This design was run with a modified .lib file in place of the original IHP SG13G2 PDK's. Gate delays, capacitances and power were changed (see the excerpt below), so these are not the results of the original IHP SG13G2. The PDK's .lef, .gds and wire RC files are unchanged.

File: src/rtl/bcd_pkg.sv
`default_nettype none
// ============================================================================
//  Module   : bcd_pkg
//  Purpose  : Shared types and constants for the serial BCD adder controller.
//  Revision : 1.0  initial release
// ============================================================================
package bcd_pkg;

    localparam int BCD_DIGIT_W = 4;
    localparam int BCD_MAX     = 9;
    localparam int BCD_CORR    = 6;

    typedef enum logic [1:0] {
        IDLE = 2'd0,
        ADD  = 2'd1,
        DONE = 2'd2
    } state_t;

endpackage : bcd_pkg
`default_nettype wire

File: src/rtl/bcd_digit_add.sv
`default_nettype none
// ============================================================================
//  Module   : bcd_digit_add
//  Purpose  : Combinational single-digit BCD adder with decimal carry.
//  Revision : 1.0  initial release
// ============================================================================
module bcd_digit_add
    import bcd_pkg::*;
(
    input  logic [BCD_DIGIT_W-1:0] da_i,
    input  logic [BCD_DIGIT_W-1:0] db_i,
    input  logic                   ci_i,
    output logic [BCD_DIGIT_W-1:0] digit_o,
    output logic                   co_o
);

    logic [BCD_DIGIT_W:0] w_sum;
    logic [BCD_DIGIT_W:0] w_sum_corr;

    assign w_sum      = {1'b0, da_i} + {1'b0, db_i} + {{BCD_DIGIT_W{1'b0}}, ci_i};
    assign w_sum_corr = w_sum + (BCD_DIGIT_W+1)'(BCD_CORR);
    assign co_o       = (w_sum > (BCD_DIGIT_W+1)'(BCD_MAX));
    // Non-BCD inputs still follow the same rule; only the low nibble survives.
    assign digit_o    = co_o ? w_sum_corr[BCD_DIGIT_W-1:0] : w_sum[BCD_DIGIT_W-1:0];

endmodule : bcd_digit_add
`default_nettype wire

File: src/rtl/bcd_serial_add_ctrl.sv
`default_nettype none
// ============================================================================
//  Module   : bcd_serial_add_ctrl
//  Purpose  : Digit-serial N-digit BCD adder with valid/ready on both sides.
//  Revision : 1.0  initial release
// ============================================================================
module bcd_serial_add_ctrl
    import bcd_pkg::*;
#(
    parameter int DIGITS = 4
) (
    input  logic                          clk,
    input  logic                          rst,
    input  logic                          in_valid,
    output logic                          in_ready,
    input  logic [BCD_DIGIT_W*DIGITS-1:0] a,
    input  logic [BCD_DIGIT_W*DIGITS-1:0] b,
    input  logic                          cin,
    output logic                          out_valid,
    input  logic                          out_ready,
    output logic [BCD_DIGIT_W*DIGITS-1:0] sum,
    output logic                          cout,
    output logic                          err,
    output logic                          busy
);

    localparam int W     = BCD_DIGIT_W * DIGITS;
    localparam int CNT_W = (DIGITS > 1) ? $clog2(DIGITS) : 1;
    localparam logic [CNT_W-1:0] CNT_LAST = CNT_W'(DIGITS - 1);

    state_t                 state_q;
    logic [CNT_W-1:0]       cnt_q;
    logic                   carry_q;
    logic [W-1:0]           a_q;
    logic [W-1:0]           b_q;
    logic [W-1:0]           sum_q;
    logic                   cout_q;
    logic                   err_q;
    logic                   out_valid_q;

    logic [BCD_DIGIT_W-1:0] w_digit;
    logic                   w_dc;
    logic                   w_bad;
    logic [W+BCD_DIGIT_W-1:0] w_sum_cat;
    logic [W-1:0]           sum_d;

    bcd_digit_add u_digit_add (
        .da_i    (a_q[BCD_DIGIT_W-1:0]),
        .db_i    (b_q[BCD_DIGIT_W-1:0]),
        .ci_i    (carry_q),
        .digit_o (w_digit),
        .co_o    (w_dc)
    );

    // New digits enter at the top so the LS digit ends up at the bottom after DIGITS shifts.
    assign w_sum_cat = {w_digit, sum_q};
    assign sum_d     = w_sum_cat[W+BCD_DIGIT_W-1:BCD_DIGIT_W];

    always_comb begin
        w_bad = 1'b0;
        for (int i = 0; i < DIGITS; i++) begin
            if ((a[i*BCD_DIGIT_W +: BCD_DIGIT_W] > BCD_DIGIT_W'(BCD_MAX)) ||
                (b[i*BCD_DIGIT_W +: BCD_DIGIT_W] > BCD_DIGIT_W'(BCD_MAX))) begin
                w_bad = 1'b1;
            end
        end
    end

    always_ff @(posedge clk or posedge rst) begin
        if (rst) begin
            state_q     <= IDLE;
            cnt_q       <= '0;
            carry_q     <= 1'b0;
            a_q         <= '0;
            b_q         <= '0;
            sum_q       <= '0;
            cout_q      <= 1'b0;
            err_q       <= 1'b0;
            out_valid_q <= 1'b0;
        end else begin
            case (state_q)
                IDLE: begin
                    if (in_valid) begin
                        a_q     <= a;
                        b_q     <= b;
                        carry_q <= cin;
                        err_q   <= w_bad;
                        cnt_q   <= '0;
                        sum_q   <= '0;
                        state_q <= ADD;
                    end
                end
                ADD: begin
                    sum_q   <= sum_d;
                    a_q     <= a_q >> BCD_DIGIT_W;
                    b_q     <= b_q >> BCD_DIGIT_W;
                    carry_q <= w_dc;
                    if (cnt_q == CNT_LAST) begin
                        cout_q      <= w_dc;
                        out_valid_q <= 1'b1;
                        state_q     <= DONE;
                    end else begin
                        cnt_q <= cnt_q + 1'b1;
                    end
                end
                DONE: begin
                    if (out_ready) begin
                        out_valid_q <= 1'b0;
                        state_q     <= IDLE;
                    end
                end
                default: begin
                    state_q <= IDLE;
                end
            endcase
        end
    end

    assign in_ready  = (state_q == IDLE);
    assign busy      = (state_q == ADD) || (state_q == DONE);
    assign out_valid = out_valid_q;
    assign sum       = sum_q;
    assign cout      = cout_q;
    assign err       = err_q;

endmodule : bcd_serial_add_ctrl
`default_nettype wire

File: config.mk
export PLATFORM = ihp-sg13g2
export DESIGN_NAME = bcd_serial_add_ctrl
export DESIGN_NICKNAME = d
export VERILOG_FILES = /design/src/rtl/bcd_pkg.sv /design/src/rtl/bcd_digit_add.sv /design/src/rtl/bcd_serial_add_ctrl.sv
export SDC_FILE = /design/constraint.sdc
export NUM_CORES = 1
export LEC_CHECK = 0
export BUFFER_PORTS_ARGS = -buffer_cell sg13g2_buf_2
export CORE_MARGIN = 20
export CORE_UTILIZATION = 49
export DETAILED_ROUTE_END_ITERATION = 6
export GPL_ROUTABILITY_DRIVEN = 0
export GPL_TIMING_DRIVEN = 0
export LIB_FILES = /design/modified/sg13g2_stdcell_typ_1p20V_25C.lib
export PLACE_DENSITY = 0.71
export SYNTH_ARGS = -nofsm -noshare
export SYNTH_HDL_FRONTEND = slang
export SYNTH_SLANG_ARGS = --single-unit
File: constraint.sdc
create_clock -name clk -period 2.1 [get_ports clk]
set_input_delay 0.21 -clock clk [delete_from_list [all_inputs] [get_ports clk]]
set_output_delay 0.21 -clock clk [all_outputs]
set_load 0.01 [all_outputs]
File: ihp-sg13g2_excerpts/config.mk
# Some lines of ihp-sg13g2/config.mk
# A value set with ?= is a default, which the design's own settings replace.
export DONT_USE_CELLS += \
sg13g2_lgcp_1 \
sg13g2_sighold \
sg13g2_slgcp_1 \
sg13g2_dfrbp_2
export MIN_ROUTING_LAYER    ?= Metal2
export MAX_ROUTING_LAYER    ?= Metal5
File: ihp-sg13g2_excerpts/tech.lef
# Some lines of ihp-sg13g2/lef/sg13g2_tech.lef
LAYER Metal2
  TYPE ROUTING ;
  DIRECTION VERTICAL ;
  PITCH 0.48 ;
  WIDTH 0.20 ;
END Metal2
LAYER Metal3
  TYPE ROUTING ;
  DIRECTION HORIZONTAL ;
  PITCH 0.42 ;
  WIDTH 0.20 ;
END Metal3
LAYER Metal4
  TYPE ROUTING ;
  DIRECTION VERTICAL ;
  PITCH 0.48 ;
  WIDTH 0.20 ;
END Metal4
LAYER Metal5
  TYPE ROUTING ;
  DIRECTION HORIZONTAL ;
  PITCH 0.42 ;
  WIDTH 0.20 ;
END Metal5
# Some lines of ihp-sg13g2/lef/sg13g2_stdcell.lef
SITE CoreSite
  CLASS CORE ;
  SIZE 0.48 BY 3.78 ;
END CoreSite
File: ihp-sg13g2_excerpts/setRC.tcl
# Some lines of ihp-sg13g2/setRC.tcl
# Resistance in kohm and capacitance in pF, per um of wire. Final timing uses extracted values instead.
set_layer_rc -layer Metal2 -resistance 2.53519E-03 -capacitance 1.69121E-04
set_layer_rc -layer Metal3 -resistance 1.54329E-03 -capacitance 1.82832E-04
set_layer_rc -layer Metal4 -resistance 6.31424E-04 -capacitance 1.66454E-04
set_layer_rc -layer Metal5 -resistance 6.84051E-04 -capacitance 8.57431E-05
set_wire_rc -signal -resistance 2.07259E-03 -capacitance 1.73072E-04
set_wire_rc -clock -resistance 2.48603E-03 -capacitance 1.44812E-04
File: ihp-sg13g2_excerpts/modified/cells.lib
/* Modified .lib (not the original IHP SG13G2 values) */
/* Excerpt of the modified library that the flow read. Cells: for some kinds of gate, the type with
   the most total area after synthesis (run 1). Some cells of the worst setup path after layout (run
   1) are included. Some of that path's arcs have their delay table, with only the index points near
   the path's slews and loads. The other tables are samples, cut to their first index points.
   Everything else is left out. */
/* /design/modified/sg13g2_stdcell_typ_1p20V_25C.lib (modified) */
library (sg13g2_stdcell_typ_1p20V_25C) {
  delay_model : table_lookup;
  capacitive_load_unit (1,pf);
  leakage_power_unit : "1pW";
  time_unit : "1ns";
  voltage_unit : "1V";
  nom_voltage : 1.2;
  power_lut_template (POWER_7x7ds1) {
    variable_1 : input_transition_time;
    variable_2 : total_output_net_capacitance;
  }
  lu_table_template (TIMING_DELAY_7x7ds1) {
    variable_1 : input_net_transition;
    variable_2 : total_output_net_capacitance;
  }
  power_lut_template (passive_POWER_7x1ds1) {
    variable_1 : input_transition_time;
  }
  cell (sg13g2_a21oi_1) {
    area : 9.072;
    cell_leakage_power : 57.2385;
    pin (Y) {
      direction : "output";
      function : "!((A1*A2)+B1)";
      timing () {
        related_pin : "A1";
        timing_sense : negative_unate;
        timing_type : combinational;
        cell_rise (TIMING_DELAY_7x7ds1) {
          index_1 ("0.0186, 0.0966");
          index_2 ("0.001, 0.0234, 0.039");
          values ( \
            "0.0370591, 0.141175, 0.212301", \
            "0.0573918, 0.166818, 0.238279" \
          );
        }
      }
      internal_power () {
        related_pin : "B1";
        rise_power (POWER_7x7ds1) {
          index_1 ("0.0186, 0.0966");
          index_2 ("0.001, 0.0234, 0.039");
          values ( \
            "0.00178587, 0.00214219, 0.00210932", \
            "0.00173854, 0.00194401, 0.00198226" \
          );
        }
      }
    }
    pin (A1) {
      direction : "input";
      capacitance : 0.00382768;
    }
    pin (A2) {
      direction : "input";
      capacitance : 0.00387285;
    }
    pin (B1) {
      direction : "input";
      capacitance : 0.00365543;
    }
  }
  cell (sg13g2_and2_1) {
    area : 9.072;
    cell_leakage_power : 59.1723;
    pin (X) {
      direction : "output";
      function : "(A*B)";
      timing () {
        related_pin : "A";
        timing_sense : positive_unate;
        timing_type : combinational;
        cell_rise (TIMING_DELAY_7x7ds1) {
          index_1 ("0.0186, 0.0966, 0.174");
          index_2 ("0.001, 0.0234");
          values ( \
            "0.0656345, 0.133731", \
            "0.0975023, 0.166563", \
            "0.118415, 0.188293" \
          );
        }
      }
    }
    pin (A) {
      direction : "input";
      capacitance : 0.00274596;
    }
    pin (B) {
      direction : "input";
      capacitance : 0.00273901;
    }
  }
  cell (sg13g2_buf_1) {
    area : 7.2576;
    cell_leakage_power : 63.9839;
    pin (X) {
      direction : "output";
      function : "A";
      timing () {
        related_pin : "A";
        timing_sense : positive_unate;
        timing_type : combinational;
        cell_rise (TIMING_DELAY_7x7ds1) {
          index_1 ("0.0186, 0.0966, 0.174");
          index_2 ("0.001, 0.0234, 0.039, 0.0648");
          values ( \
            "0.0347906, 0.0807205, 0.111224, 0.161573", \
            "0.058082, 0.10446, 0.135012, 0.185283", \
            "0.0726516, 0.119545, 0.15004, 0.200395" \
          );
        }
      }
    }
    pin (A) {
      direction : "input";
      capacitance : 0.00310084;
    }
  }
  cell (sg13g2_buf_2) {
    area : 9.072;
    pin (X) {
      direction : "output";
      function : "A";
      timing () {
        related_pin : "A";
        timing_sense : positive_unate;
        timing_type : combinational;
        cell_fall (TIMING_DELAY_7x7ds1) {
          index_1 ("0.0186, 0.0966, 0.174");
          index_2 ("0.001, 0.0468");
          values ( \
            "0.0427334, 0.0857976", \
            "0.0681301, 0.112104", \
            "0.0848274, 0.130135" \
          );
        }
      }
    }
    pin (A) {
      direction : "input";
      capacitance : 0.00358839;
    }
  }
  cell (sg13g2_dfrbpq_1) {
    area : 48.9888;
    cell_leakage_power : 382.887;
    pin (Q) {
      direction : "output";
      function : "IQ";
      timing () {
        related_pin : "CLK";
        timing_sense : non_unate;
        timing_type : rising_edge;
        cell_rise (TIMING_DELAY_7x7ds1) {
          index_1 ("0.0186, 0.0966");
          index_2 ("0.001, 0.0234, 0.039");
          values ( \
            "0.121923, 0.172814, 0.2066", \
            "0.151229, 0.202568, 0.236445" \
          );
        }
      }
    }
    pin (CLK) {
      direction : "input";
      capacitance : 0.00268659;
      internal_power () {
        rise_power (passive_POWER_7x1ds1) {
          index_1 ("0.0186, 0.0966");
          values ( \
            "0.010384, 0.0100209" \
          );
        }
      }
    }
    pin (D) {
      direction : "input";
      capacitance : 0.00137703;
    }
    pin (RESET_B) {
      direction : "input";
      capacitance : 0.00493406;
    }
    ff (IQ,IQN) {
      clear : "RESET_B'";
      clocked_on : "CLK";
      next_state : "D";
    }
  }
  cell (sg13g2_inv_1) {
    area : 5.4432;
    cell_leakage_power : 24.5712;
    pin (Y) {
      direction : "output";
      function : "!(A)";
      timing () {
        related_pin : "A";
        timing_sense : negative_unate;
        timing_type : combinational;
        cell_fall (TIMING_DELAY_7x7ds1) {
          index_1 ("0.0186, 0.0966, 0.174");
          index_2 ("0.001, 0.0234");
          values ( \
            "0.0188896, 0.0685408", \
            "0.0377, 0.111957", \
            "0.0478865, 0.1443" \
          );
        }
      }
    }
    pin (A) {
      direction : "input";
      capacitance : 0.00344094;
    }
  }
  cell (sg13g2_mux2_1) {
    area : 18.144;
    cell_leakage_power : 133.023;
    pin (X) {
      direction : "output";
      function : "(!S*A0)+(S*A1)";
      timing () {
        related_pin : "A0";
        timing_sense : positive_unate;
        timing_type : combinational;
        cell_rise (TIMING_DELAY_7x7ds1) {
          index_1 ("0.0186, 0.0966");
          index_2 ("0.001, 0.0234");
          values ( \
            "0.0847611, 0.160528", \
            "0.122863, 0.198986" \
          );
        }
      }
    }
    pin (A0) {
      direction : "input";
      capacitance : 0.00258591;
    }
    pin (A1) {
      direction : "input";
      capacitance : 0.00268269;
    }
    pin (S) {
      direction : "input";
      capacitance : 0.00469679;
    }
  }
  cell (sg13g2_nand2_1) {
    area : 7.2576;
    cell_leakage_power : 34.9356;
    pin (Y) {
      direction : "output";
      function : "!(A*B)";
      timing () {
        related_pin : "A";
        timing_sense : negative_unate;
        timing_type : combinational;
        cell_fall (TIMING_DELAY_7x7ds1) {
          index_1 ("0.174, 0.3294");
          index_2 ("0.001, 0.0234");
          values ( \
            "0.0460409, 0.140839", \
            "0.0583338, 0.180009" \
          );
        }
      }
    }
    pin (A) {
      direction : "input";
      capacitance : 0.00282821;
    }
    pin (B) {
      direction : "input";
      capacitance : 0.00291856;
    }
  }
  cell (sg13g2_nor2_1) {
    area : 7.2576;
    cell_leakage_power : 62.1926;
    pin (Y) {
      direction : "output";
      function : "!(A+B)";
      timing () {
        related_pin : "A";
        timing_sense : negative_unate;
        timing_type : combinational;
        cell_rise (TIMING_DELAY_7x7ds1) {
          index_1 ("0.0186, 0.0966, 0.174");
          index_2 ("0.001, 0.0234, 0.039");
          values ( \
            "0.0264272, 0.108938, 0.165498", \
            "0.0413347, 0.128545, 0.185296", \
            "0.0494348, 0.145653, 0.203128" \
          );
        }
      }
    }
    pin (A) {
      direction : "input";
      capacitance : 0.00389207;
    }
    pin (B) {
      direction : "input";
      capacitance : 0.0037364;
    }
  }
  cell (sg13g2_o21ai_1) {
    area : 9.072;
    cell_leakage_power : 48.1232;
    pin (Y) {
      direction : "output";
      function : "!((A1+A2)*B1)";
      timing () {
        related_pin : "A1";
        timing_sense : negative_unate;
        timing_type : combinational;
        cell_rise (TIMING_DELAY_7x7ds1) {
          index_1 ("0.0186, 0.0966, 0.174");
          index_2 ("0.001, 0.0234");
          values ( \
            "0.0494627, 0.165484", \
            "0.0705577, 0.189464", \
            "0.0842742, 0.209986" \
          );
        }
      }
      internal_power () {
        related_pin : "B1";
        rise_power (POWER_7x7ds1) {
          index_1 ("0.0186, 0.0966, 0.174");
          index_2 ("0.001, 0.0234");
          values ( \
            "0.00124282, 0.0016197", \
            "0.00113027, 0.00144649", \
            "0.00123908, 0.00134034" \
          );
        }
      }
    }
    pin (A1) {
      direction : "input";
      capacitance : 0.00421444;
    }
    pin (A2) {
      direction : "input";
      capacitance : 0.00417575;
    }
    pin (B1) {
      direction : "input";
      capacitance : 0.00401204;
    }
  }
  cell (sg13g2_or4_1) {
    area : 14.5152;
    cell_leakage_power : 53.3669;
    pin (X) {
      direction : "output";
      function : "(A+B+C+D)";
      timing () {
        related_pin : "A";
        timing_sense : positive_unate;
        timing_type : combinational;
        cell_rise (TIMING_DELAY_7x7ds1) {
          index_1 ("0.0186, 0.0966");
          index_2 ("0.001, 0.0234, 0.039");
          values ( \
            "0.0466095, 0.0946618, 0.125149", \
            "0.0763347, 0.124281, 0.154779" \
          );
        }
      }
    }
    pin (A) {
      direction : "input";
      capacitance : 0.0034936;
    }
    pin (B) {
      direction : "input";
      capacitance : 0.00337115;
    }
    pin (C) {
      direction : "input";
      capacitance : 0.00332693;
    }
    pin (D) {
      direction : "input";
      capacitance : 0.00321609;
    }
  }
  cell (sg13g2_xnor2_1) {
    area : 14.5152;
    cell_leakage_power : 144.128;
    pin (Y) {
      direction : "output";
      function : "!(A^B)";
      timing () {
        related_pin : "A";
        timing_sense : non_unate;
        timing_type : combinational;
        cell_rise (TIMING_DELAY_7x7ds1) {
          index_1 ("0.0186, 0.0966, 0.174");
          index_2 ("0.001, 0.0234, 0.039");
          values ( \
            "0.0516763, 0.177094, 0.26253", \
            "0.0778409, 0.207654, 0.293435", \
            "0.0940948, 0.234049, 0.320571" \
          );
        }
      }
    }
    pin (A) {
      direction : "input";
      capacitance : 0.00730833;
    }
    pin (B) {
      direction : "input";
      capacitance : 0.0066148;
    }
  }
}
(results with the modified .lib)
After elaboration in Yosys (flattened, before gate mapping)
Cells that the tools add are included.
{"block": "word_totals", "regBits": 56, "elab_cells": 66}
{"block": "classes", "add_sub_neg": 4, "n_lt_le_gt_ge": 9, "n_eq_ne": 7, "n_mux": 23, "n_reduce_logical": 14}
{"cell": "$pmux W16 S2", "count": 3}
{"cell": "$mux W16", "count": 3}
{"cell": "$gt A4 B4 Y1 const B", "count": 8}
{"cell": "$mux W2", "count": 5}
{"cell": "$reduce_and A3 Y1", "count": 3}
{"cell": "$ne A2 B2 Y1 const B", "count": 4}
{"cell": "$mux W1", "count": 7}
{"cell": "$pmux W2 S3", "count": 1}
{"cell": "$reduce_and A2 Y1", "count": 3}
{"cell": "$add A4 B4 Y5", "count": 1}
{"cell": "$add A5 B1 Y5", "count": 1}
{"cell": "$gt A5 B4 Y1 const B", "count": 1}
{"cell": "$logic_or A1 B1 Y1", "count": 5}
{"cell": "$add A4 B3 Y4 const B", "count": 1}
{"cell": "$eq A2 B2 Y1 const B", "count": 2}
{"cell": "$mux W4", "count": 1}
{"cell": "$pmux W1 S2", "count": 2}
{"cell": "$pmux W2 S2", "count": 1}
{"cell": "$reduce_bool A2 Y1", "count": 2}
{"cell": "$add A2 B1 Y2 const B", "count": 1}
{"cell": "$eq A2 B1 Y1 const B", "count": 1}
{"cell": "$logic_not A2 Y1", "count": 1}

Depth between registers and ports, before layout
Gate-level depths: netlist (run 1).
{"block": "logic_depth", "ltp_word": 6, "depth_mapped": 7, "depth_no_buf": 6}

Hierarchy
A second synthesis (run 1) with hierarchy kept.
{"block": "hier_totals", "cells_unflattened": 346, "hier_area_um2": 5460.2}
{"mod": "bcd_serial_add_ctrl", "instances": 1, "cells_each": 258, "area_per_inst_um2": 4558.6, "seq_area_each_um2": 2743.4}
{"mod": "bcd_digit_add", "instances": 1, "cells_each": 88, "area_per_inst_um2": 901.6, "seq_area_each_um2": 0.0}

Worst setup path after synthesis (run 1)
Ideal clock, no wire load.
{"block": "synth_path", "path_type": "flip-flop to flip-flop", "from": "register b_q[0]", "to": "register sum_q[13], in the netlist sum[13]", "setup_time_ns": 0.091, "t_arrival_ns": 0.875, "path_slack_ns": 1.133, "path_stages_with_launch": 7, "period_less_slack_ns": 0.967, "cell_sequence": "dfrbpq_1 a21oi_2 nor2_2 xnor2_1 xnor2_1 mux2_1 a21o_1"}
{"block": "synth_between", "elab_chain_cells": 5, "elab_cells_between_ends": 6, "classes_between": "3 x add/sub; 1 x order compare; 2 x mux"}
{"element": "start: declaration", "line_no": "bcd_serial_add_ctrl.sv:35", "source": "logic [W-1:0] b_q;"}
{"element": "start signal: assignment", "line_no": "bcd_serial_add_ctrl.sv:96", "source": "b_q <= b_q >> BCD_DIGIT_W;"}
{"element": "$add A4 B4 Y5 (*)", "line_no": "bcd_digit_add.sv:20", "source": "assign w_sum = {1'b0, da_i} + {1'b0, db_i} + {{BCD_DIGIT_W{1'b0}}, ci_i};"}
{"element": "$add A5 B1 Y5 (*)", "line_no": "bcd_digit_add.sv:20"}
{"element": "$add A4 B3 Y4 or $gt A5 B4 Y1 (tied branches)", "line_no": "bcd_digit_add.sv:21, bcd_digit_add.sv:22"}
{"element": "$mux W4 (*)", "line_no": "bcd_digit_add.sv:24", "source": "assign digit_o = co_o ? w_sum_corr[BCD_DIGIT_W-1:0] : w_sum[BCD_DIGIT_W-1:0];"}
{"element": "$pmux W16 S2 (*)", "line_no": "bcd_serial_add_ctrl.sv:81", "source": "case (state_q)"}
{"element": "end signal: assignment", "line_no": "bcd_serial_add_ctrl.sv:94", "source": "sum_q <= sum_d;"}
{"element": "end: declaration", "line_no": "bcd_serial_add_ctrl.sv:36", "source": "logic [W-1:0] sum_q;"}
Mark *: on every way between the ends. The rest lies on a longest branch, timed or not.
A chain may end at the register's enable or synchronous reset.

Final worst setup path (run 1)
{"block": "layout_path", "from": "register state_q[1]", "to": "output busy"}
{"block": "layout_between", "elab_chain_cells": 2, "elab_cells_between_ends": 3, "classes_between": "2 x eq/ne; 1 x reduce/logical"}
{"element": "start: declaration", "line_no": "bcd_serial_add_ctrl.sv:31", "source": "state_t state_q;"}
{"element": "start signal: assignment", "line_no": "bcd_serial_add_ctrl.sv:71", "source": "state_q <= IDLE;"}
{"element": "start signal: assignment", "line_no": "bcd_serial_add_ctrl.sv:90", "source": "state_q <= ADD;"}
{"element": "start signal: assignment", "line_no": "bcd_serial_add_ctrl.sv:101", "source": "state_q <= DONE;"}
{"element": "$eq A2 B1 Y1 or $eq A2 B2 Y1 (tied branches)", "line_no": "bcd_serial_add_ctrl.sv:120", "source": "assign busy = (state_q == ADD) || (state_q == DONE);"}
{"element": "$logic_or A1 B1 Y1 (*)", "line_no": "bcd_serial_add_ctrl.sv:120"}
{"element": "end: declaration", "line_no": "bcd_serial_add_ctrl.sv:24", "source": "output logic busy"}
Marks and branches as above.

Cells and area after synthesis (run 1), for the excerpt's cell types
{"lib_cell": "dfrbpq_1", "count": 56, "area_um2": 2743.4}
{"lib_cell": "o21ai_1", "count": 50, "area_um2": 453.6}
{"lib_cell": "a21oi_1", "count": 33, "area_um2": 299.4}
{"lib_cell": "nand2_1", "count": 41, "area_um2": 297.6}
{"lib_cell": "and2_1", "count": 28, "area_um2": 254.0}
{"lib_cell": "inv_1", "count": 28, "area_um2": 152.4}
{"lib_cell": "buf_1", "count": 18, "area_um2": 130.6}
{"lib_cell": "mux2_1", "count": 5, "area_um2": 90.7}
{"lib_cell": "xnor2_1", "count": 6, "area_um2": 87.1}
{"lib_cell": "nor2_1", "count": 8, "area_um2": 58.1}
{"lib_cell": "or4_1", "count": 1, "area_um2": 14.5}
{"lib_cell": "buf_2", "count": 1, "area_um2": 9.1}
{"lib_cell": "types not in the excerpt (14)", "count": 59, "area_um2": 641.5}
{"lib_cell": "total", "count": 334, "area_um2": 5231.9}

Cell delays on the worst setup path of the routed design (run 1)
With extracted wires. A load is pins plus wire; the timer also models wire resistance, so a delay can differ from the table's value at that load.
{"block": "layout_path_start", "path_type": "flip-flop to output port", "launch_clock_arrival_ns": 0.1641}
{"lib_cell": "dfrbpq_1", "pins": "CLK->Q", "edge_in_out": "rise->rise", "wire_delay_in_ns": 0.0000, "input_transition_ns": 0.0318, "fanout": 5, "load_cap_pF": 0.0224, "arc_delay_ns": 0.1755}
{"lib_cell": "inv_1", "pins": "A->Y", "edge_in_out": "rise->fall", "wire_delay_in_ns": 0.0002, "input_transition_ns": 0.0763, "fanout": 3, "load_cap_pF": 0.0123, "arc_delay_ns": 0.0670}
{"lib_cell": "nand2_1", "pins": "B->Y", "edge_in_out": "fall->rise", "wire_delay_in_ns": 0.0001, "input_transition_ns": 0.0514, "fanout": 3, "load_cap_pF": 0.0163, "arc_delay_ns": 0.0600}
{"lib_cell": "buf_1", "pins": "A->X", "edge_in_out": "rise->rise", "wire_delay_in_ns": 0.0002, "input_transition_ns": 0.0571, "fanout": 3, "load_cap_pF": 0.0163, "arc_delay_ns": 0.0778}
{"lib_cell": "buf_1", "pins": "A->X", "edge_in_out": "rise->rise", "wire_delay_in_ns": 0.0002, "input_transition_ns": 0.0523, "fanout": 8, "load_cap_pF": 0.0503, "arc_delay_ns": 0.1430}
{"lib_cell": "buf_1", "pins": "A->X", "edge_in_out": "rise->rise", "wire_delay_in_ns": 0.0004, "input_transition_ns": 0.1465, "fanout": 3, "load_cap_pF": 0.0255, "arc_delay_ns": 0.1177}
{"lib_cell": "buf_1", "pins": "A->X", "edge_in_out": "rise->rise", "wire_delay_in_ns": 0.0006, "input_transition_ns": 0.0774, "fanout": 8, "load_cap_pF": 0.0611, "arc_delay_ns": 0.1715}
{"lib_cell": "nand2_1", "pins": "A->Y", "edge_in_out": "rise->fall", "wire_delay_in_ns": 0.0013, "input_transition_ns": 0.1770, "fanout": 1, "load_cap_pF": 0.0047, "arc_delay_ns": 0.0619}
{"lib_cell": "buf_2", "pins": "A->X", "edge_in_out": "fall->fall", "wire_delay_in_ns": 0.0000, "input_transition_ns": 0.0450, "fanout": 1, "load_cap_pF": 0.0123, "arc_delay_ns": 0.0620}
{"block": "layout_capture", "t_arrival_ns": 1.1036, "required_time_ns": 1.8900, "path_slack_ns": 0.7864}

(results with the modified .lib)
==> results of run 1 <==
==> per-stage QoR <==
step | util | setup WS [ns]
floorplan | - | 0.862
global placement | 0.570 | 0.472
detailed placement | 0.590 | 0.918
CTS | 0.603 | 0.777
global route | 0.603 | 0.676
finish | 0.603 | 0.786
==> layout make-up <==
type	count	share of cell area
Multi-Input combinational cell	231	0.361
Clock buffer	9	0.0215
Inverter	28	0.0251
Sequential cell	56	0.451
Buffer	19	0.0230
Timing Repair Buffer	85	0.118
==> cell families after synthesis <==
family          synth area share
compound gates             0.211
simple gates               0.170
flops                      0.524
buf+inv                   0.0558
xor+xnor                  0.0222
mux                       0.0173
==> worst max-delay path, stage by stage, from the launching register on <==
cell             delay [ns]
sg13g2_dfrbpq_1        0.18
sg13g2_inv_1           0.07
sg13g2_nand2_1         0.06
sg13g2_buf_1           0.08
sg13g2_buf_1           0.14
sg13g2_buf_1           0.12
sg13g2_buf_1           0.17
sg13g2_nand2_1         0.06
sg13g2_buf_2           0.06
==> worst max-delay path by stage <==
stage,start,slack [ns],depth (start not counted),end
after floorplan,rst,0.86,1,a_q[0]
after global placement,rst,0.47,2,out_valid
after detailed placement,state_q[0],0.92,7,sum[2]
after CTS,state_q[1],0.78,8,busy
after global routing,state_q[1],0.68,8,busy
final,state_q[1],0.79,8,busy
==> flip-flops by register name, summed over array words and instances, names as in the netlist <==
name,flops
a_q,16
b_q,16
sum,16
cnt_q,2
state_q,2
carry_q,1
cout,1
err,1
out_valid,1
==> synthesized netlist by cell type <==
master | n | area share
sg13g2_xor2_1 | 2 | 0.0055
sg13g2_or4_1 | 1 | 0.0028
sg13g2_nand2b_1 | 2 | 0.0035
sg13g2_a21oi_2 | 1 | 0.0028
sg13g2_buf_1 | 18 | 0.025
sg13g2_o21ai_1 | 50 | 0.087
sg13g2_buf_2 | 1 | 0.0017
sg13g2_nor3_1 | 4 | 0.0069
sg13g2_nor2b_1 | 2 | 0.0035
sg13g2_xnor2_1 | 6 | 0.017
sg13g2_nand3_1 | 9 | 0.016
sg13g2_a221oi_1 | 3 | 0.0083
sg13g2_mux2_1 | 5 | 0.017
sg13g2_and2_1 | 28 | 0.049
sg13g2_dfrbpq_1 | 56 | 0.52
sg13g2_and3_2 | 1 | 0.0024
sg13g2_a22oi_1 | 21 | 0.044
sg13g2_or2_1 | 1 | 0.0017
sg13g2_inv_1 | 28 | 0.029
sg13g2_nand4_1 | 4 | 0.0083
sg13g2_nor2_2 | 2 | 0.0042
sg13g2_a21oi_1 | 33 | 0.057
sg13g2_nor4_1 | 2 | 0.0042
sg13g2_nand2_1 | 41 | 0.057
sg13g2_nor2_1 | 8 | 0.011
sg13g2_a21o_1 | 5 | 0.012
==> layer usage <==
metal | wire [µm] | share of wire | track usage | vias to the layer above
Metal1 | - | - | - | 1385
Metal3 | 5110 | 0.43 | 0.122 | 67
Metal4 | 410 | 0.034 | 0 | 2
Metal5 | 6 | 0.00050 | 0 | -
Metal2 | 6490 | 0.54 | 0.215 | 1232
==> report_power, final <==
part | total, W | internal (W) | switching [W]
registers | 0.00224 | 0.00199 | 0.000243
clock network | 0.000439 | 0.000202 | 0.000236
logic | 0.00203 | 0.000796 | 0.00124
==> impl_metrics.toml, run 1 <==
[grt]
antenna_found_initial = 0
groute.usage.overall = 0.0814
gr-total-overflow = 0
via_count_of_the_first_global_routing_pass = 2738
wire_length_of_the_first_global_routing_pass_um = 18100
grt_start_max_net_pins = 9

[clocking]
cts.htree.levels = 3
cts-hold-fix-buffers = 0
cts_max_path_buffers = 2
clockRootBuffer = "sg13g2_buf_4"
worst_skew_pair.late_latency_ns = 0.17
clock_sinks = 56
worst_path_clk_slew_ns = 0.03
cts_repair_resize_count = 0
inserted_clock_buffers = 9
cts_tree = "done"
count_of_buffers_added_by_post_cts_timing_repair_for_setup = 0

[synth]
ffs_latches_synth = 56
synth.lib_cells_used.distinct = 26
part_of_the_yosys_area_used_for_sequential_elements = 0.524
cell_count_after_synthesis = 334
syn_area_mm2 = 0.00523
syn_nets = 371
yosys_warn_count = 1
synth_area_per_cell_um2 = 15.7

[critical_path]
worst-endpoint-arrival_ns = 1.10
classification_of_the_worst_setup_path = "reg -> out"
ff2ff_path_depth = 7
critical_path.startpoint_type = "flop"
crit-reg2reg-launch = "state_q[0]"
r2r_setup_slack_ns = 0.88
required_ns = 1.89
endpoint_kind = "output pin"
critical_path.reg2reg.endpoint = "sum[6]"
cp_max_fo = 8

[worst_hold_path]
timing.hold.worst.class = "in -> reg"
hold-path-cell-count = 2
holdCritStartpoint = "out_ready"
worstHoldEndpoint = "state_q[1]"

[final_layout]
antenna-diode-count = 0
flow.area_growth_from_synthesis_pct = 16.3
stdcell_area_mm2 = 0.00608
sequential_cell_area_mm2 = 0.00274
multi_input_logic_area_mm2 = 0.00220
post_route_cells_drive_above_1_share = 0.166
most_frequent_cells_in_the_layout = "58 x sg13g2_buf_2, 56 x sg13g2_dfrbpq_1, 50 x sg13g2_o21ai_1"
layout.cells.most_common = "sg13g2_buf_2"
fillcell_total = 553
instances_no_fill = 428
final_stage_net_count = 467

[placed_design]
place.detailed.instances = 419
port-buffer-count = 57
detailed_place_hpwl_um = 9510
placed_standard_cell_area_mm2 = 0.00595

[floorplanning]
placement_rows = 26
die-height_um = 143
die-width_um = 143
placeableCoreArea_mm2 = 0.0101
taps = 0
design.portCount = 58
initial_utilization = 0.518
design.die.area_mm2 = 0.0205

[sta]
rsz0062_at_grt = "no"
upper_clock_frequency_limit_mhz = 761
tightest_slew_ns = 0.320
hold-worst-slack_ns = 0.164
finalWorstPathRequiredPeriod_ns = 1.31
number_of_max_fanout_violations_in_the_final_report = 0
final_min_period_over_clock_period = 0.626
tns_ns = 0
timing.final.hold_violations = 0
max-slew-margin-rel = 0.872
final_max_slew_viol_count = 0
skew_ns = 0.00657
finalSetupViolations = 0

[power]
design_power_total_w = 0.00471
power-per-cell-area_mw_per_mm2 = 774
power.ir.vdd_worst_mv = 10.7
total_leakage_power_nw = 155

[routing]
dr.pass1.iters = 4
dr_total_vias = 2686
drt_first_iter_violations = 113
antenna_violating_nets_post_route = 0
vias_per_cell = 6.28
wl_per_cell_um = 28.1
remaining_drc_errors = 0
routed_wirelength_um = 12000

[flow_run]
cap_violations = 0

[run_status]
outcome = "complete, no violations"
Power figures use the tool's default switching activity.
==> inputs of run 2 (changes only) <==
--- a/config.mk
+++ b/config.mk
@@ -5,6 +5,7 @@
 export SDC_FILE = /design/constraint.sdc
 export NUM_CORES = 1
 export LEC_CHECK = 0
+export ABC_AREA = 1
 export BUFFER_PORTS_ARGS = -buffer_cell sg13g2_buf_2
 export CORE_MARGIN = 20
 export CORE_UTILIZATION = 49
@@ -12,7 +13,7 @@
 export GPL_ROUTABILITY_DRIVEN = 0
 export GPL_TIMING_DRIVEN = 0
 export LIB_FILES = /design/modified/sg13g2_stdcell_typ_1p20V_25C.lib
-export PLACE_DENSITY = 0.71
+export PLACE_DENSITY = 0.75
 export SYNTH_ARGS = -nofsm -noshare
 export SYNTH_HDL_FRONTEND = slang
 export SYNTH_SLANG_ARGS = --single-unit
==> constraint.sdc (replaced) <==
create_clock -name clk -period 1.2 [get_ports clk]
set_input_delay 0.12 -clock clk [delete_from_list [all_inputs] [get_ports clk]]
set_output_delay 0.12 -clock clk [all_outputs]
set_load 0.01 [all_outputs]
(results with the modified .lib)
==> run 2 against run 1 <==
  * Clock skew shrank 0.0034 ns
  * Combinational power increased by 39%
  * Critical endpoint is now sum[0]
  * Largest cell class unchanged
  * Worst hold slack got worse by 0.087 ns
  * Critical path type is now reg -> reg
  * Final cell count down 4.0%
==> impl_metrics.toml, run 2 <==
[run_status]
outcome = "complete, no violations"

[synth]
post_synth_most_frequent_cells = "80 x sg13g2_nand2_1, 56 x sg13g2_dfrbpq_1, 50 x sg13g2_inv_1"
synth_area_per_cell_um2 = 15.2
synth_top_cells_by_area = "sg13g2_dfrbpq_1 56%, sg13g2_nand2_1 12%, sg13g2_o21ai_1 7.3%"
syn_area_mm2 = 0.00486
yosys_warn_count = 1
synth.lib_cells_used.distinct = 26
part_of_the_yosys_area_used_for_sequential_elements = 0.564
synth_most_common_cell = "sg13g2_nand2_1"
synthDominantCellAreaShare = 0.564
ys_dominant_reg_cell = "sg13g2_dfrbpq_1"
synth_top_area_cell = "sg13g2_dfrbpq_1"
syn_nets = 357
cell_count_after_synthesis = 320
ffs_latches_synth = 56

[placed_design]
detailed_place_hpwl_um = 8320
port-buffer-count = 57
place.detailed.instances = 402
placement.setup.worst_slack_ns = -0.0111

[power]
design_power_total_w = 0.00736
power.ir.vdd_worst_mv = 15.2
power-per-cell-area_mw_per_mm2 = 1290
total_leakage_power_nw = 145

[clocking]
worst_path_clk_slew_ns = 0.03
clockRootBuffer = "sg13g2_buf_4"
cts_tree = "done"
inserted_clock_buffers = 9
worst_skew_pair.late_latency_ns = 0.16
cts.htree.levels = 3
cts_max_path_buffers = 2
clock_sinks = 56

[floorplanning]
initial_utilization = 0.518
placeableCoreArea_mm2 = 0.00939
design.portCount = 58
placement_rows = 25
taps = 0
die-height_um = 140
die-width_um = 140
design.die.area_mm2 = 0.0195

[grt]
grt_use_metal2 = 0.191
grtUsagemetal3 = 0.110
antenna_found_initial = 0
wire_length_of_the_first_global_routing_pass_um = 15600
grtUsagemetal4 = 0.000959
groute.usage.overall = 0.0728
global_route.peak_usage_layer = "Metal2"
via_count_of_the_first_global_routing_pass = 2493
grt_start_max_net_pins = 9
gr-total-overflow = 0

[sta]
timing.final.hold_violations = 0
rsz0062_at_grt = "no"
max-slew-margin-rel = 0.930
finalSetupViolations = 0
final_max_slew_viol_count = 0
upper_clock_frequency_limit_mhz = 912
number_of_max_fanout_violations_in_the_final_report = 0
tightest_slew_ns = 0.176
skew_ns = 0.00315
final_min_period_over_clock_period = 0.914
finalWorstPathRequiredPeriod_ns = 1.10
hold-worst-slack_ns = 0.0771
postLayoutSetupSlackWorst_ns = 0.103

[critical_path]
worst_path_most_repeated_cell = "sg13g2_buf_2"
classification_of_the_worst_setup_path = "reg -> reg"
worst-endpoint-arrival_ns = 1.16
worst-path-buf-inv = 8
required_ns = 1.26
timing.critical_path.slowest_stage_cell = "sg13g2_dfrbpq_1"
critical_path.top_delay_family = "buffers and inverters"
critical_path.startpoint_type = "flop"
timing.critical_path.cells = "inv_2 -> nor2_2 -> buf_2 -> inv_4 -> nand2_1 -> buf_2 -> buf_2 -> inv_2 -> buf_1 -> buf_1 -> nand2_1 -> o21ai_1"
endpoint_kind = "flop"
cp_max_fo = 8
slowest_delay_ns = 0.16

[routing]
vias_per_cell = 5.74
remaining_drc_errors = 0
dr_total_vias = 2360
drt_first_iter_violations = 136
antenna_violating_nets_post_route = 0
dr.pass1.iters = 4
routed_wirelength_um = 10200
wl_per_cell_um = 24.7

[final_layout]
flow.area_growth_from_synthesis_pct = 17.1
final_stage_net_count = 450
antenna-diode-count = 0
instances_no_fill = 411
layout.cells.most_common = "sg13g2_nand2_1"
post_route_cells_drive_above_1_share = 0.192
most_frequent_cells_in_the_layout = "80 x sg13g2_nand2_1, 64 x sg13g2_buf_2, 56 x sg13g2_dfrbpq_1"

[worst_hold_path]
timing.hold.worst.class = "in -> reg"

[flow_run]
cap_violations = 0
[run 2: changes by cell type after synthesis, sizes merged, moves of 4 or more]
cell,change
mux2,-4
a21oi,-13
inv,+25
and2,-26
buf,-5
o21ai,-11
nor3,-4
nand2,+40
nand3,-6
xnor2,-5
a21o,-4
[run 2: path summary, 6_finish.rpt]
check / startpoint / end / slack [ns] / cells after the start
max: state_q[0] / sum[0] / 0.10 / 12
min in group asynchronous: rst / a_q[8] / 0.35 / 4
min reg2reg: sum[3] / sum[3] / 0.22 / 2
max in group asynchronous: rst / a_q[12] / 0.77 / 4
max reg2reg: state_q[0] / sum[0] / 0.10 / 12
min: a[12] / a_q[12] / 0.08 / 3
[run 2: layer usage]
metal | vias up | wire (µm) | share of wire
Metal1 | 1256 | - | -
Metal2 | 1045 | 5480 | 0.54
Metal3 | 59 | 4310 | 0.42
Metal4 | 0 | 368 | 0.036
Metal5 | - | 0 | 0
[run 2: area by class of cell]
cell class | count | area (µm²)
fillers | 512 | 3690
flip-flops and latches | 56 | 2740
multi-input cells | 197 | 1700
repair buffers | 82 | 702
inverters | 53 | 298
clock buffers | 9 | 131
plain buffers | 14 | 118
[run 2: stage by stage]
stage	cell area, µm²	TNS, ns	utilization
global placement	5380	-17.17	0.573
finish	5700	0	0.607
global route	5700	0	0.607
floorplan	4860	0	-
detailed placement	5560	-0.0593	0.592
CTS	5690	0	0.606
[run 2: cells by family after synthesis]
group	after synthesis	synth area share
xor gates and xnor gates	2	0.00597
DFF	56	0.564
and+or+nand+nor	109	0.172
AOI/OAI and AO/OA	85	0.168
buffers and inverters	67	0.0855
muxes	1	0.00373
[run 2: power by group]
group / switching [W] / total [W] / internal [W]
Sequential: 0.000342 / 0.00381 / 0.00347
Clock: 0.000377 / 0.000730 / 0.000353
Combinational: 0.00173 / 0.00282 / 0.00109
[run 2: repair_timing]
| item | in CTS | in global routing |
|---|---|---|
| gates resized for setup | 1 | 1 |
| setup endpoints to repair | 18 | 21 |
| hold endpoints to repair | 0 | 0 |
| pin swaps | 0 | 0 |
| setup buffers | 0 | 0 |
| hold buffers | 0 | 0 |
[run 2: tightest hold or removal path: stages]
cell            delay [ns]
sg13g2_buf_2          0.04
sg13g2_nand2_1        0.02
sg13g2_o21ai_1        0.03
